### config.mk
export PLATFORM = asap7
export DESIGN_NAME = sram_burst_arbiter
export DESIGN_NICKNAME = d
export VERILOG_FILES = /design/src/rtl/sram_burst_arbiter.sv
export SDC_FILE = /design/constraint.sdc
export NUM_CORES = 1
export LEC_CHECK = 0
export BUFFER_PORTS_ARGS = -buffer_cell BUFx4_ASAP7_75t_R
export CAP_MARGIN = 20
export CORE_AREA = 1 1 11.7 11.9
export CORNER = TC
export CTS_BUF_LIST = BUFx4_ASAP7_75t_R BUFx8_ASAP7_75t_R
export CTS_CLUSTER_DIAMETER = 8
export CTS_CLUSTER_SIZE = 8
export DETAILED_ROUTE_END_ITERATION = 12
export DIE_AREA = 0 0 12.7 12.9
export GPL_ROUTABILITY_DRIVEN = 1
export PLACE_DENSITY_LB_ADDON = 0.08
export RECOVER_POWER = 100
export SETUP_SLACK_MARGIN = 10.0
export SLEW_MARGIN = 20
export SYNTH_ARGS = -nofsm -noshare
export SYNTH_HDL_FRONTEND = slang
export SYNTH_SLANG_ARGS = --single-unit
export TNS_END_PERCENT = 50
### constraint.sdc
# times in ps, capacitances in fF
create_clock -name clk -period 520 [get_ports clk]
set_input_delay 78 -clock clk [delete_from_list [all_inputs] [get_ports clk]]
set_output_delay 78 -clock clk [all_outputs]
set_load 1 [all_outputs]
### src/rtl/sram_burst_arbiter.sv
// Round-robin arbiter sharing one single-port SRAM between two burst masters.
// Sequences 1..16-beat bursts at consecutive (wrapping) word addresses.
module sram_burst_arbiter #(
  parameter int ADDR_W = 14,
  parameter int DATA_W = 32
) (
  input  logic              clk,
  input  logic              rst,
  input  logic              m0_req,
  input  logic              m1_req,
  input  logic              m0_write,
  input  logic              m1_write,
  input  logic [ADDR_W-1:0] m0_addr,
  input  logic [ADDR_W-1:0] m1_addr,
  input  logic [3:0]        m0_len,
  input  logic [3:0]        m1_len,
  input  logic [DATA_W-1:0] m0_wdata,
  input  logic [DATA_W-1:0] m1_wdata,
  output logic              m0_gnt,
  output logic              m1_gnt,
  output logic              m0_wready,
  output logic              m1_wready,
  output logic              m0_rvalid,
  output logic              m1_rvalid,
  output logic              m0_last,
  output logic              m1_last,
  output logic [DATA_W-1:0] m0_rdata,
  output logic [DATA_W-1:0] m1_rdata,
  output logic              sram_cs,
  output logic              sram_we,
  output logic [ADDR_W-1:0] sram_addr,
  output logic [DATA_W-1:0] sram_wdata,
  input  logic [DATA_W-1:0] sram_rdata,
  output logic              busy
);

  typedef enum logic [1:0] {IDLE, RD, RD_TAIL, WR} state_t;

  state_t            state_q, state_d;
  logic              owner_q, owner_d;
  logic [ADDR_W-1:0] base_q, base_d;
  logic [3:0]        len_q, len_d;
  logic [3:0]        beat_q, beat_d;
  logic              rr_q, rr_d;
  logic              rvld_q, rvld_d;
  logic              rlast_q, rlast_d;

  logic gnt, sel1, wready, wlast, rlast;

  always_ff @(posedge clk) begin
    if (rst) begin
      state_q <= IDLE;
      owner_q <= 1'b0;
      base_q  <= '0;
      len_q   <= '0;
      beat_q  <= '0;
      rr_q    <= 1'b0;
      rvld_q  <= 1'b0;
      rlast_q <= 1'b0;
    end else begin
      state_q <= state_d;
      owner_q <= owner_d;
      base_q  <= base_d;
      len_q   <= len_d;
      beat_q  <= beat_d;
      rr_q    <= rr_d;
      rvld_q  <= rvld_d;
      rlast_q <= rlast_d;
    end
  end

  // rr_q = 1 means m1 wins a tie
  assign sel1 = m1_req & (~m0_req | rr_q);

  always_comb begin
    state_d    = state_q;
    owner_d    = owner_q;
    base_d     = base_q;
    len_d      = len_q;
    beat_d     = beat_q;
    rr_d       = rr_q;
    rvld_d     = 1'b0;
    rlast_d    = 1'b0;
    gnt        = 1'b0;
    wready     = 1'b0;
    wlast      = 1'b0;
    sram_cs    = 1'b0;
    sram_we    = 1'b0;
    sram_addr  = '0;
    sram_wdata = '0;
    unique case (state_q)
      IDLE: begin
        if ((m0_req | m1_req) & ~rst) begin
          gnt     = 1'b1;
          owner_d = sel1;
          base_d  = sel1 ? m1_addr : m0_addr;
          len_d   = sel1 ? m1_len : m0_len;
          beat_d  = '0;
          rr_d    = ~sel1;
          state_d = (sel1 ? m1_write : m0_write) ? WR : RD;
        end
      end
      RD: begin
        sram_cs   = 1'b1;
        sram_addr = base_q + ADDR_W'(beat_q);
        rvld_d    = 1'b1;
        rlast_d   = (beat_q == len_q);
        if (beat_q == len_q) state_d = RD_TAIL;
        else beat_d = beat_q + 4'd1;
      end
      RD_TAIL: state_d = IDLE;
      WR: begin
        sram_cs    = 1'b1;
        sram_we    = 1'b1;
        sram_addr  = base_q + ADDR_W'(beat_q);
        sram_wdata = owner_q ? m1_wdata : m0_wdata;
        wready     = 1'b1;
        wlast      = (beat_q == len_q);
        if (beat_q == len_q) state_d = IDLE;
        else beat_d = beat_q + 4'd1;
      end
      default: state_d = IDLE;
    endcase
  end

  assign rlast     = rvld_q & rlast_q;
  assign m0_gnt    = gnt & ~sel1;
  assign m1_gnt    = gnt & sel1;
  assign m0_wready = wready & ~owner_q;
  assign m1_wready = wready & owner_q;
  assign m0_rvalid = rvld_q & ~owner_q;
  assign m1_rvalid = rvld_q & owner_q;
  assign m0_last   = (wlast | rlast) & ~owner_q;
  assign m1_last   = (wlast | rlast) & owner_q;
  assign m0_rdata  = m0_rvalid ? sram_rdata : '0;
  assign m1_rdata  = m1_rvalid ? sram_rdata : '0;
  assign busy      = (state_q != IDLE);

endmodule

==> impl_results.md, run 1 <==
- Pre-CTS WS: 103 ps
- Routed M4 length: 192 um
- Crit path kind: reg2out
- Last element of the critical path: sram_addr[5]
- Port-buffer cells: 258
- Crit path from: beat_q[0]$_SDFFE_PP0P_
- # diodes: 0
- Tot GR Track Use: 10.9%
- Routed vias/inst: 6.43
- Crit-path leading delay family: adder cells
- Detailed placement HPWL: 1280 um
- Final WS setup: 36.5 ps
- Overall Power: about 0.25 mW
- Post-CTS setup buffer count: 0
- F_max: approximately 2100 MHz
- Leakage: around 84 nW
- Final setup viols: 0
- RSZ-0062 raised after global routing: false
- Core Region: 115 um2
- PwrDens: 3500 nW/um2
- Worst hold path type: in2reg
- # clock sinks: 28
- Largest net degree at the start of global routing: between 40 and 50
- Initial Utilization: between 30% and 40%
- Layout filler cell count: around 670
- Seq/Total Area, Yosys: between 10% and 20%
- CP endpoint kind: output port
- Final period util: ~93%
- Fin area: 71.2 um2
- Share of cells above drive strength 1: 66.0%
- Final nets: just under 800
- CTS root buf: BUFx4
- Post-synthesis register bit count: 28
- M2 WL: 581 um
- Rel. slew slack: 27.7%
- Final Hold Viols: 0
- Maximum vdd drop: approximately 0.0015 V
- Pins Over Slew Limit: 0
- Cts repair resizes: 0
- Hold-fix buffers, CTS: 0
- Critical Path Max Stage Delay: 91 ps
- Clock Tree Buf Depth: 2
- Area grow syn2layout: 57.0%
- Final WL: around 1500 um
- CP Data Required Time: 442 ps
- Cells along the critical path: NOR2x1 > FAx1 > MAJx2 > MAJx2 > OAI21x1 > OA211x2 > BUFx4
- Worst-Margin Slew: 231 ps
- Vias in the first global route: around 4400
- Htree depth: 1
- DRC violations left: 0
- Commonest cells after routing, fill and taps aside: BUFx4, AND2x2, AND3x1
- Mean Syn Cell Area: 0.107 um2
- Die width: 12.7 um
- Startpoint types: flip-flop
- Top Ports: roughly 260
- Clock skew: 3.39 ps
- Synth warn: 1
- Site Rows: 40
- First-pass GRT wire length: 2320 um
- WP buf/inv: 1
- Setup TNS: 0 ps
- CTS tree: built
- Final Critical Period: slightly below 500 ps
- Commonest non-fill, non-tap cell in the layout: BUFx4
- Status: completed
- Netlist cell types: 33
- Worst R2R Start: state_q[0]$_SDFFE_PP0P_
- Via count: 4681
- Flop2flop setup slack: about 150 ps
- Max-Cap Viols: 0
- Critical path's most frequent cell: MAJx2
- Detailed Routing Iterations Pass 1: 3
- Reg-to-reg endpoint: beat_q[2]$_SDFFE_PP0P_
- M3 routed WL: 663 um
- Synth Cell Area: between 40 and 50 um2
- Syn nets: 561
- Number of cells on the critical path: 7
- R2R depth: 5
- Die ar.: around 160 um2
- Grt ovf: 0
- CTS clk-pin slew, worst paths: around 29 ps
- Initial DRC count: 93
- Worst-path fanout max: 19
- Cell with the largest stage delay on the worst path: DFFHQNx1
- Clock Latency Late Sink: between 50 and 60 ps
- ANT nets after route: 0
- Area after DPL: 70.9 um2
- Mapped Cells: 422
- CP arrival: 406 ps
- CTS buffer count: 3
- RePlAce Congestion: 0.542
- WL/cell: 2.12 um
- DIE HEIGHT: ~13 um
[cells in the mapped netlist]
cell	number	area (um2)
AND2x2	107	9.36
AND3x1	56	4.90
AND4x1	3	0.306
AND5x1	1	0.117
AO21x1	55	4.81
AO22x1	1	0.131
AO31x2	2	0.467
AO32x1	1	0.117
AOI211x1	3	0.525
AOI21x1	1	0.117
BUFx12f	1	0.262
BUFx2	32	2.33
BUFx3	2	0.175
BUFx6f	5	0.729
DFFHQNx1	28	8.16
FAx1	1	0.204
INVx1	17	0.744
MAJx2	3	0.394
NAND2x1	21	1.84
NAND2x2	1	0.146
NOR2x1	7	0.612
NOR2x2	1	0.146
NOR3x1	1	0.160
OA211x2	25	2.92
OA21x2	5	0.510
OA31x2	1	0.219
OAI21x1	9	1.05
OR2x2	5	0.437
OR3x1	6	0.525
OR4x1	7	0.714
OR5x1	1	0.117
XNOR2x2	7	1.12
XOR2x2	6	0.962
[cell families after synthesis]
family / synth area share [%]
buffers and inverters: 9.36
xor gates and xnor gates: 4.60
AOI/OAI and AO/OA: 24.0
adders and majority gates: 1.32
DFF: 18.0
and+or+nand+nor: 42.7
[cell type report]
| cell class | count | area, um2 | share of cell area (%) |
|---|---|---|---|
| clock buffer | 4 | 0.408 | 0.574 |
| inverter | 17 | 0.744 | 1.04 |
| multi-input combinational | 337 | 32.9 | 46.2 |
| sequential | 28 | 8.16 | 11.5 |
| tap | 80 | 2.33 | 3.28 |
| timing repair buffer | 262 | 26.7 | 37.5 |
[power by group]
group	total, mW	switching, mW	internal [mW]
Combinational	0.130	0.0503	0.0792
Clock	0.0329	0.0189	0.0140
Sequential	0.0867	0.0120	0.0747
[metal layers]
layer / GRT usage, % / vias up / part of all wire, %
M7: 0 / - / 0
M6: 0 / 0 / 0
M5: 4.19 / 0 / 6.7
M4: 4.45 / 127 / 12
M3: 20.5 / 343 / 43
M2: 24.5 / 2324 / 38
M1: - / 1887 / -
[flip-flops by register name, indices dropped and copies added, names as in the netlist]
| signal | count |
|---|---|
| len_q | 4 |
| rvld_q | 1 |
| rlast_q | 1 |
| beat_q | 4 |
| owner_q | 1 |
| rr_q | 1 |
| state_q | 2 |
| base_q | 14 |
[how the worst min path moves through the flow]
stage                           start                      end  cells after the start
finish                            rst  state_q[0]$_SDFFE_PP0P_                      2
global route                      rst  state_q[0]$_SDFFE_PP0P_                      2
CTS                               rst  state_q[0]$_SDFFE_PP0P_                      2
detailed placement  rr_q$_SDFFE_PP0P_        rr_q$_SDFFE_PP0P_                      2
global placement    rr_q$_SDFFE_PP0P_        rr_q$_SDFFE_PP0P_                      2
floorplan           rr_q$_SDFFE_PP0P_        rr_q$_SDFFE_PP0P_                      2
[stage by stage]
step | hold slack (ps) | utilization, % | cells
floorplan | 68.1 | - | 422
global placement | 69.7 | 61.7 | 724
detailed placement | 70.6 | 61.7 | 724
CTS | 39.5 | 62.0 | 728
global route | 39.2 | 61.9 | 728
finish | 41.3 | 61.9 | 728
(Power assumes the default switching activity.)
==> run 2: changes to the inputs <==
clock period = 445 ps   (was 520 ps; I/O delays follow)
==> impl_results.md, run 2 (synthesis results as in run 1) <==
- Leakage: 85.5 nW
- Max-Cap Viols: 0
- Status: completed
- Startpoint types: flip-flop
- Port-buffer cells: ~260
- WL/cell: 2.08 um
- # clock sinks: 28
- Final std cells w/o fill: roughly 740
- Rel. slew slack: 53.9%
- Pins Over Slew Limit: 0
- R2R depth: 6
- Most flops, register: base_q
- Detailed placement HPWL: ~1300 um
- Largest registers: base_q x14, beat_q x4, len_q x4
- Hold path startpoint: rst
- Grt ovf: 0
- Site Rows: 40
- # diodes: 0
- Final nets: approximately 800
- Core Region: roughly 110 um2
- Final Critical Period: between 400 and 500 ps
- Tot GR Track Use: a little over a tenth
- Share of cells above drive strength 1: 66.5%
- Fin area: 72.0 um2
- Worst-path fanout max: 19
- Layout filler cell count: 660
- Die ar.: 164 um2
- CTS buffer count: 3
- CP endpoint kind: output port
- Detailed Routing Iterations Pass 1: 3
- Vias in the first global route: between 4000 and 5000
- Worst hold path type: in2reg
- Final setup viols: 0
- Area grow syn2layout: 58.9%
- PwrDens: ~4000 nW/um2
- Top Ports: 259
- CTS root buf: BUFx4
- Clock skew: 4.18 ps
- CTS tree: built
- RSZ-0062 raised after global routing: false
- Clock Latency Late Sink: around 56 ps
- Final Hold Viols: 0
- DIE HEIGHT: about 13 um
- Worst-Margin Slew: 147 ps
- Initial Utilization: 39.5%
- Crit path kind: reg2out
- Hold-fix buffers, CTS: 0
- Die width: 12.7 um
- Maximum vdd drop: 0.00191 V
- Reg-to-reg endpoint: beat_q[0]$_SDFFE_PP0P_
- CP arrival: 356 ps
- DRC violations left: 0
- RePlAce Congestion: 0.550
- Setup TNS: 0 ps
- Initial DRC count: 142
- Commonest non-fill, non-tap cell in the layout: BUFx4
- Final period util: 94.9%
- Final WL: 1530 um
- F_max: 2370 MHz
- Routed M4 length: roughly 220 um
- ANT nets after route: 0
- CP Data Required Time: 378 ps
- Max reg flops: 14
- Commonest cells after routing, fill and taps aside: BUFx4, AND2x2, AND3x1
- Area after DPL: 71.6 um2
- Hold path cells: 2
- Via count: 4814
- M2 WL: 555 um
- Clock Tree Buf Depth: 2
- Flop2flop setup slack: roughly 140 ps
- Worst R2R Start: state_q[0]$_SDFFE_PP0P_
- Routed vias/inst: between 6 and 7
- M3 routed WL: roughly 650 um
- Htree depth: 1
- First-pass GRT wire length: 2340 um
- Worst Hold Path EP: state_q[0]$_SDFFE_PP0P_
- Largest net degree at the start of global routing: 54
- CTS clk-pin slew, worst paths: 30 ps
- Dpl cells: approximately 730
## run 2: cell count changes in the layout (fill, tap and decap cells not counted)
| cell | before | now |
|---|---|---|
| BUFx3 | 2 | 4 |
| MAJx3 | 0 | 1 |
| BUFx6f | 0 | 1 |
| BUFx8 | 0 | 1 |
| BUFx4 | 262 | 261 |
| MAJx2 | 3 | 2 |
| BUFx2 | 2 | 8 |
## run 2: area by class of cell
type                            instances  area [um2]  share of cell area, %
Clock buffer                            4       0.481                  0.668
Inverter                               17       0.744                   1.03
Multi-Input combinational cell        337        32.9                   45.7
Sequential cell                        28        8.16                   11.3
Tap cell                               80        2.33                   3.24
Timing Repair Buffer                  271        27.4                   38.1
## run 2: how the worst max path moves through the flow
stage	to	depth (start not counted)	from	slack, ps
3_3_place_gp	sram_addr[4]	7	base_q[0]$_SDFFE_PP0P_	79
2_1_floorplan	sram_addr[5]	9	beat_q[1]$_SDFFE_PP0P_	98
3_5_place_dp	sram_addr[4]	7	base_q[0]$_SDFFE_PP0P_	77
6_report	sram_addr[4]	7	base_q[0]$_SDFFE_PP0P_	23
4_1_cts	sram_addr[4]	7	base_q[0]$_SDFFE_PP0P_	12
5_1_grt	sram_addr[4]	7	base_q[0]$_SDFFE_PP0P_	12
## run 2: layer usage
metal | vias up | GRT usage, %
M4 | 128 | 5.44
M1 | 1905 | -
M7 | - | 0
M2 | 2370 | 24.1
M5 | 2 | 4.11
M3 | 409 | 20.0
M6 | 0 | 0
## run 2: per-stage QoR
step	power (mW)	util [%]	setup WS [ps]	hold slack (ps)
6_report	0.296	62.7	22.7	30.6
5_1_grt	0.307	62.7	12.2	28.8
4_1_cts	0.298	62.8	12.4	28.9
3_5_place_dp	0.259	62.3	77.3	70.2
3_3_place_gp	0.257	62.3	79.3	69.9
2_1_floorplan	0.204	-	98.1	68.1
## run 2: what timing repair did
item | 4_1_cts | 5_1_grt
setup buffers | 0 | 1
setup endpoints to repair | 0 | 10
resized for setup | 0 | 1
hold endpoints to repair | 0 | 0
## run 2: critical path, stage by stage (launching register included)
cell,delay (ps)
DFFHQNx1,66
NOR2x1,25
FAx1,30
MAJx2,36
MAJx3,52
XOR2x2,44
AND2x2,19
BUFx4,24
## run 2: power breakdown
group          leakage [nW]  internal, mW  switching [mW]
clock                 0.597        0.0198          0.0219
sequential             6.28        0.0873          0.0118
combinational          78.6        0.0941          0.0613
total                  85.5         0.201          0.0950
==> run 3: changes to the inputs <==
--- a/config.mk
+++ b/config.mk
@@ -8,5 +8,5 @@
 export BUFFER_PORTS_ARGS = -buffer_cell BUFx4_ASAP7_75t_R
 export CAP_MARGIN = 20
-export CORE_AREA = 1 1 11.7 11.9
+export CORE_AREA = 1.2 1.2 11.9 12.1
 export CORNER = TC
 export CTS_BUF_LIST = BUFx4_ASAP7_75t_R BUFx8_ASAP7_75t_R
@@ -14,5 +14,5 @@
 export CTS_CLUSTER_SIZE = 8
 export DETAILED_ROUTE_END_ITERATION = 12
-export DIE_AREA = 0 0 12.7 12.9
+export DIE_AREA = 0 0 13.1 13.3
 export GPL_ROUTABILITY_DRIVEN = 1
 export PLACE_DENSITY_LB_ADDON = 0.08
==> constraint.sdc (replaced) <==
# times in ps, capacitances in fF
create_clock -name clk -period 445 [get_ports clk]
set_input_delay 66.75 -clock clk [delete_from_list [all_inputs] [get_ports clk]]
set_output_delay 66.75 -clock clk [all_outputs]
set_load 2 [all_outputs]
==> impl_results.md, run 3 (synthesis results as in run 1) <==
- Initial Utilization: 40.5%
- Internal cell power: 0.201 mW
- Crit path from: base_q[1]$_SDFFE_PP0P_
- # diodes: 0
- Final Critical Period: ~420 ps
- Switching pwr: 0.0982 mW
- R2R depth: 5
- Initial DRC count: approximately 110
- PwrDens: ~4200 nW/um2
- Tot GR Track Use: 10.4%
- Core Region: 112 um2
- Pins Over Slew Limit: 0
- Worst hold path type: in2reg
- Status: completed
- F_max: 2360 MHz
- CP Data Required Time: about 380 ps
- Final Hold Viols: 0
- Leakage: 85.3 nW
- # clock sinks: 28
- Multi-input gate area: 33.0 um2
- Maximum vdd drop: 0.00153 V
- Setup TNS: 0 ps
- Crit path kind: reg2out
- Reg area: slightly above 8 um2
- Most flops, register: base_q
- First-pass GRT wire length: roughly 2400 um
- Max-Cap Viols: 0
- DRC violations left: 0
- Die ar.: 174 um2
- Final period util: 95.3%
- Worst-Margin Slew: 218 ps
- Commonest cells after routing, fill and taps aside: BUFx4, AND2x2, AND3x1
- Final nets: 796
- Commonest non-fill, non-tap cell in the layout: BUFx4
- Last element of the critical path: sram_addr[4]
- Largest net degree at the start of global routing: approximately 70
- ANT nets after route: 0
- Final WL: ~1600 um
- CP arrival: ~360 ps
- Routed M4 length: around 260 um
- Grt ovf: 0
- Site Rows: 39
- Layout filler cell count: approximately 620
- Detailed placement HPWL: 1350 um
- Switching share of power: 32.8%
- WL/cell: ~2.2 um
- Die width: 13.1 um
- Largest registers: base_q x14, beat_q x4, len_q x4
- RSZ-0062 raised after global routing: false
- M3 routed WL: approximately 690 um
- Cell with the largest stage delay on the worst path: DFFHQNx1
- CTS buffer count: 3
- Final setup viols: 0
- Clock Tree Buf Depth: 2
- CTS root buf: BUFx4
- Clock Latency Late Sink: 55 ps
- Share of cells above drive strength 1: 66.6%
- Startpoint types: flip-flop
- Clk pwr share: 13.8%
- Htree depth: 1
- Area grow syn2layout: 58.6%
- CTS tree: built
- CTS clk-pin slew, worst paths: 28 ps
- Critical Path Max Stage Delay: 60 ps
- Reg power frac: 33.1%
- M2 WL: 563 um
- Hold path cells: 2
- Max reg flops: 14
- Port-buffer cells: approximately 260
- Routed vias/inst: 6.41
- CP endpoint kind: output port
- Clock skew: 3.71 ps
- Via count: 4708
- Worst-path fanout max: 10
- Critical path's most frequent cell: MAJx2
- Final cell utilization of the core: approximately 64%
- Worst R2R Start: state_q[0]$_SDFFE_PP0P_
- RePlAce Congestion: 0.534
- Flop2flop setup slack: 134 ps
- Rel. slew slack: 31.7%
- Cells along the critical path: INVx1 > FAx1 > MAJx2 > MAJx2 > XOR2x2 > AND2x2 > BUFx4
- Top Ports: 259
- Combinational Power Share: between 50% and 60%
- Top Layer Used: M5
- DIE HEIGHT: 13.3 um
- Reg-to-reg endpoint: beat_q[0]$_SDFFE_PP0P_
- Detailed Routing Iterations Pass 1: 3
- Vias in the first global route: 4456
## run 3: cell count changes in the layout (fill, tap and decap cells not counted), sizes merged
cell  before  now
BUF      275  273
MAJ        3    4
## run 3: cell type report
class	instances	area share, %
clock buffer	4	0.669
timing repair buffer	269	37.9
tap	78	3.16
inverter	17	1.03
multi-input combinational	338	45.9
sequential	28	11.4
## run 3: worst max-delay path: cells and delay by family (launching register included)
family	cells	cell delay (ps)
fa+ha+maj	3	125
flops	1	60
buf+inv	2	50
xor+xnor	1	44
simple gates	1	19
## run 3: power by group through the flow
stage | Combinational (mW) | Clock (mW) | Sequential (mW)
detailed placement | 0.159 | 0 | 0.103
global route | 0.167 | 0.0438 | 0.0998
floorplan | 0.108 | 0 | 0.100
finish | 0.159 | 0.0413 | 0.0990
CTS | 0.160 | 0.0419 | 0.0993
global placement | 0.158 | 0 | 0.102
## run 3: worst min path at each step
stage	startpoint	to	slack, ps
6_report	rst	state_q[0]$_SDFFE_PP0P_	31
5_1_grt	rst	state_q[0]$_SDFFE_PP0P_	29
4_1_cts	rst	state_q[0]$_SDFFE_PP0P_	29
3_5_place_dp	rr_q$_SDFFE_PP0P_	rr_q$_SDFFE_PP0P_	70
3_3_place_gp	rr_q$_SDFFE_PP0P_	rr_q$_SDFFE_PP0P_	70
2_1_floorplan	rr_q$_SDFFE_PP0P_	rr_q$_SDFFE_PP0P_	68
## run 3: metrics by stage
step	setup WS [ps]	total power [mW]	instance area (um2)	hold slack (ps)	std cells
3_3_place_gp	79.2	0.260	71.3	70.3	728
2_1_floorplan	95.3	0.208	45.3	68.1	422
5_1_grt	10.4	0.310	71.9	29.1	734
4_1_cts	16.3	0.301	71.8	29.2	732
3_5_place_dp	74.2	0.262	71.3	70.0	728
6_report	21.1	0.300	71.9	30.6	734
## run 3: timing repair
item / CTS / global route
hold buffers: 0 / 0
cloned: 0 / 1
pin swaps: 0 / 1
setup endpoints to repair: 1 / 3
gates resized for setup: 1 / 0
setup buffers: 0 / 1
## run 3: layer usage
layer  global-route usage, %  vias to the layer above
M1                         -                     1905
M2                      23.0                     2318
M3                      19.4                      377
M4                      5.25                      108
M5                      3.80                        0
M6                         0                        0
M7                         0                        -
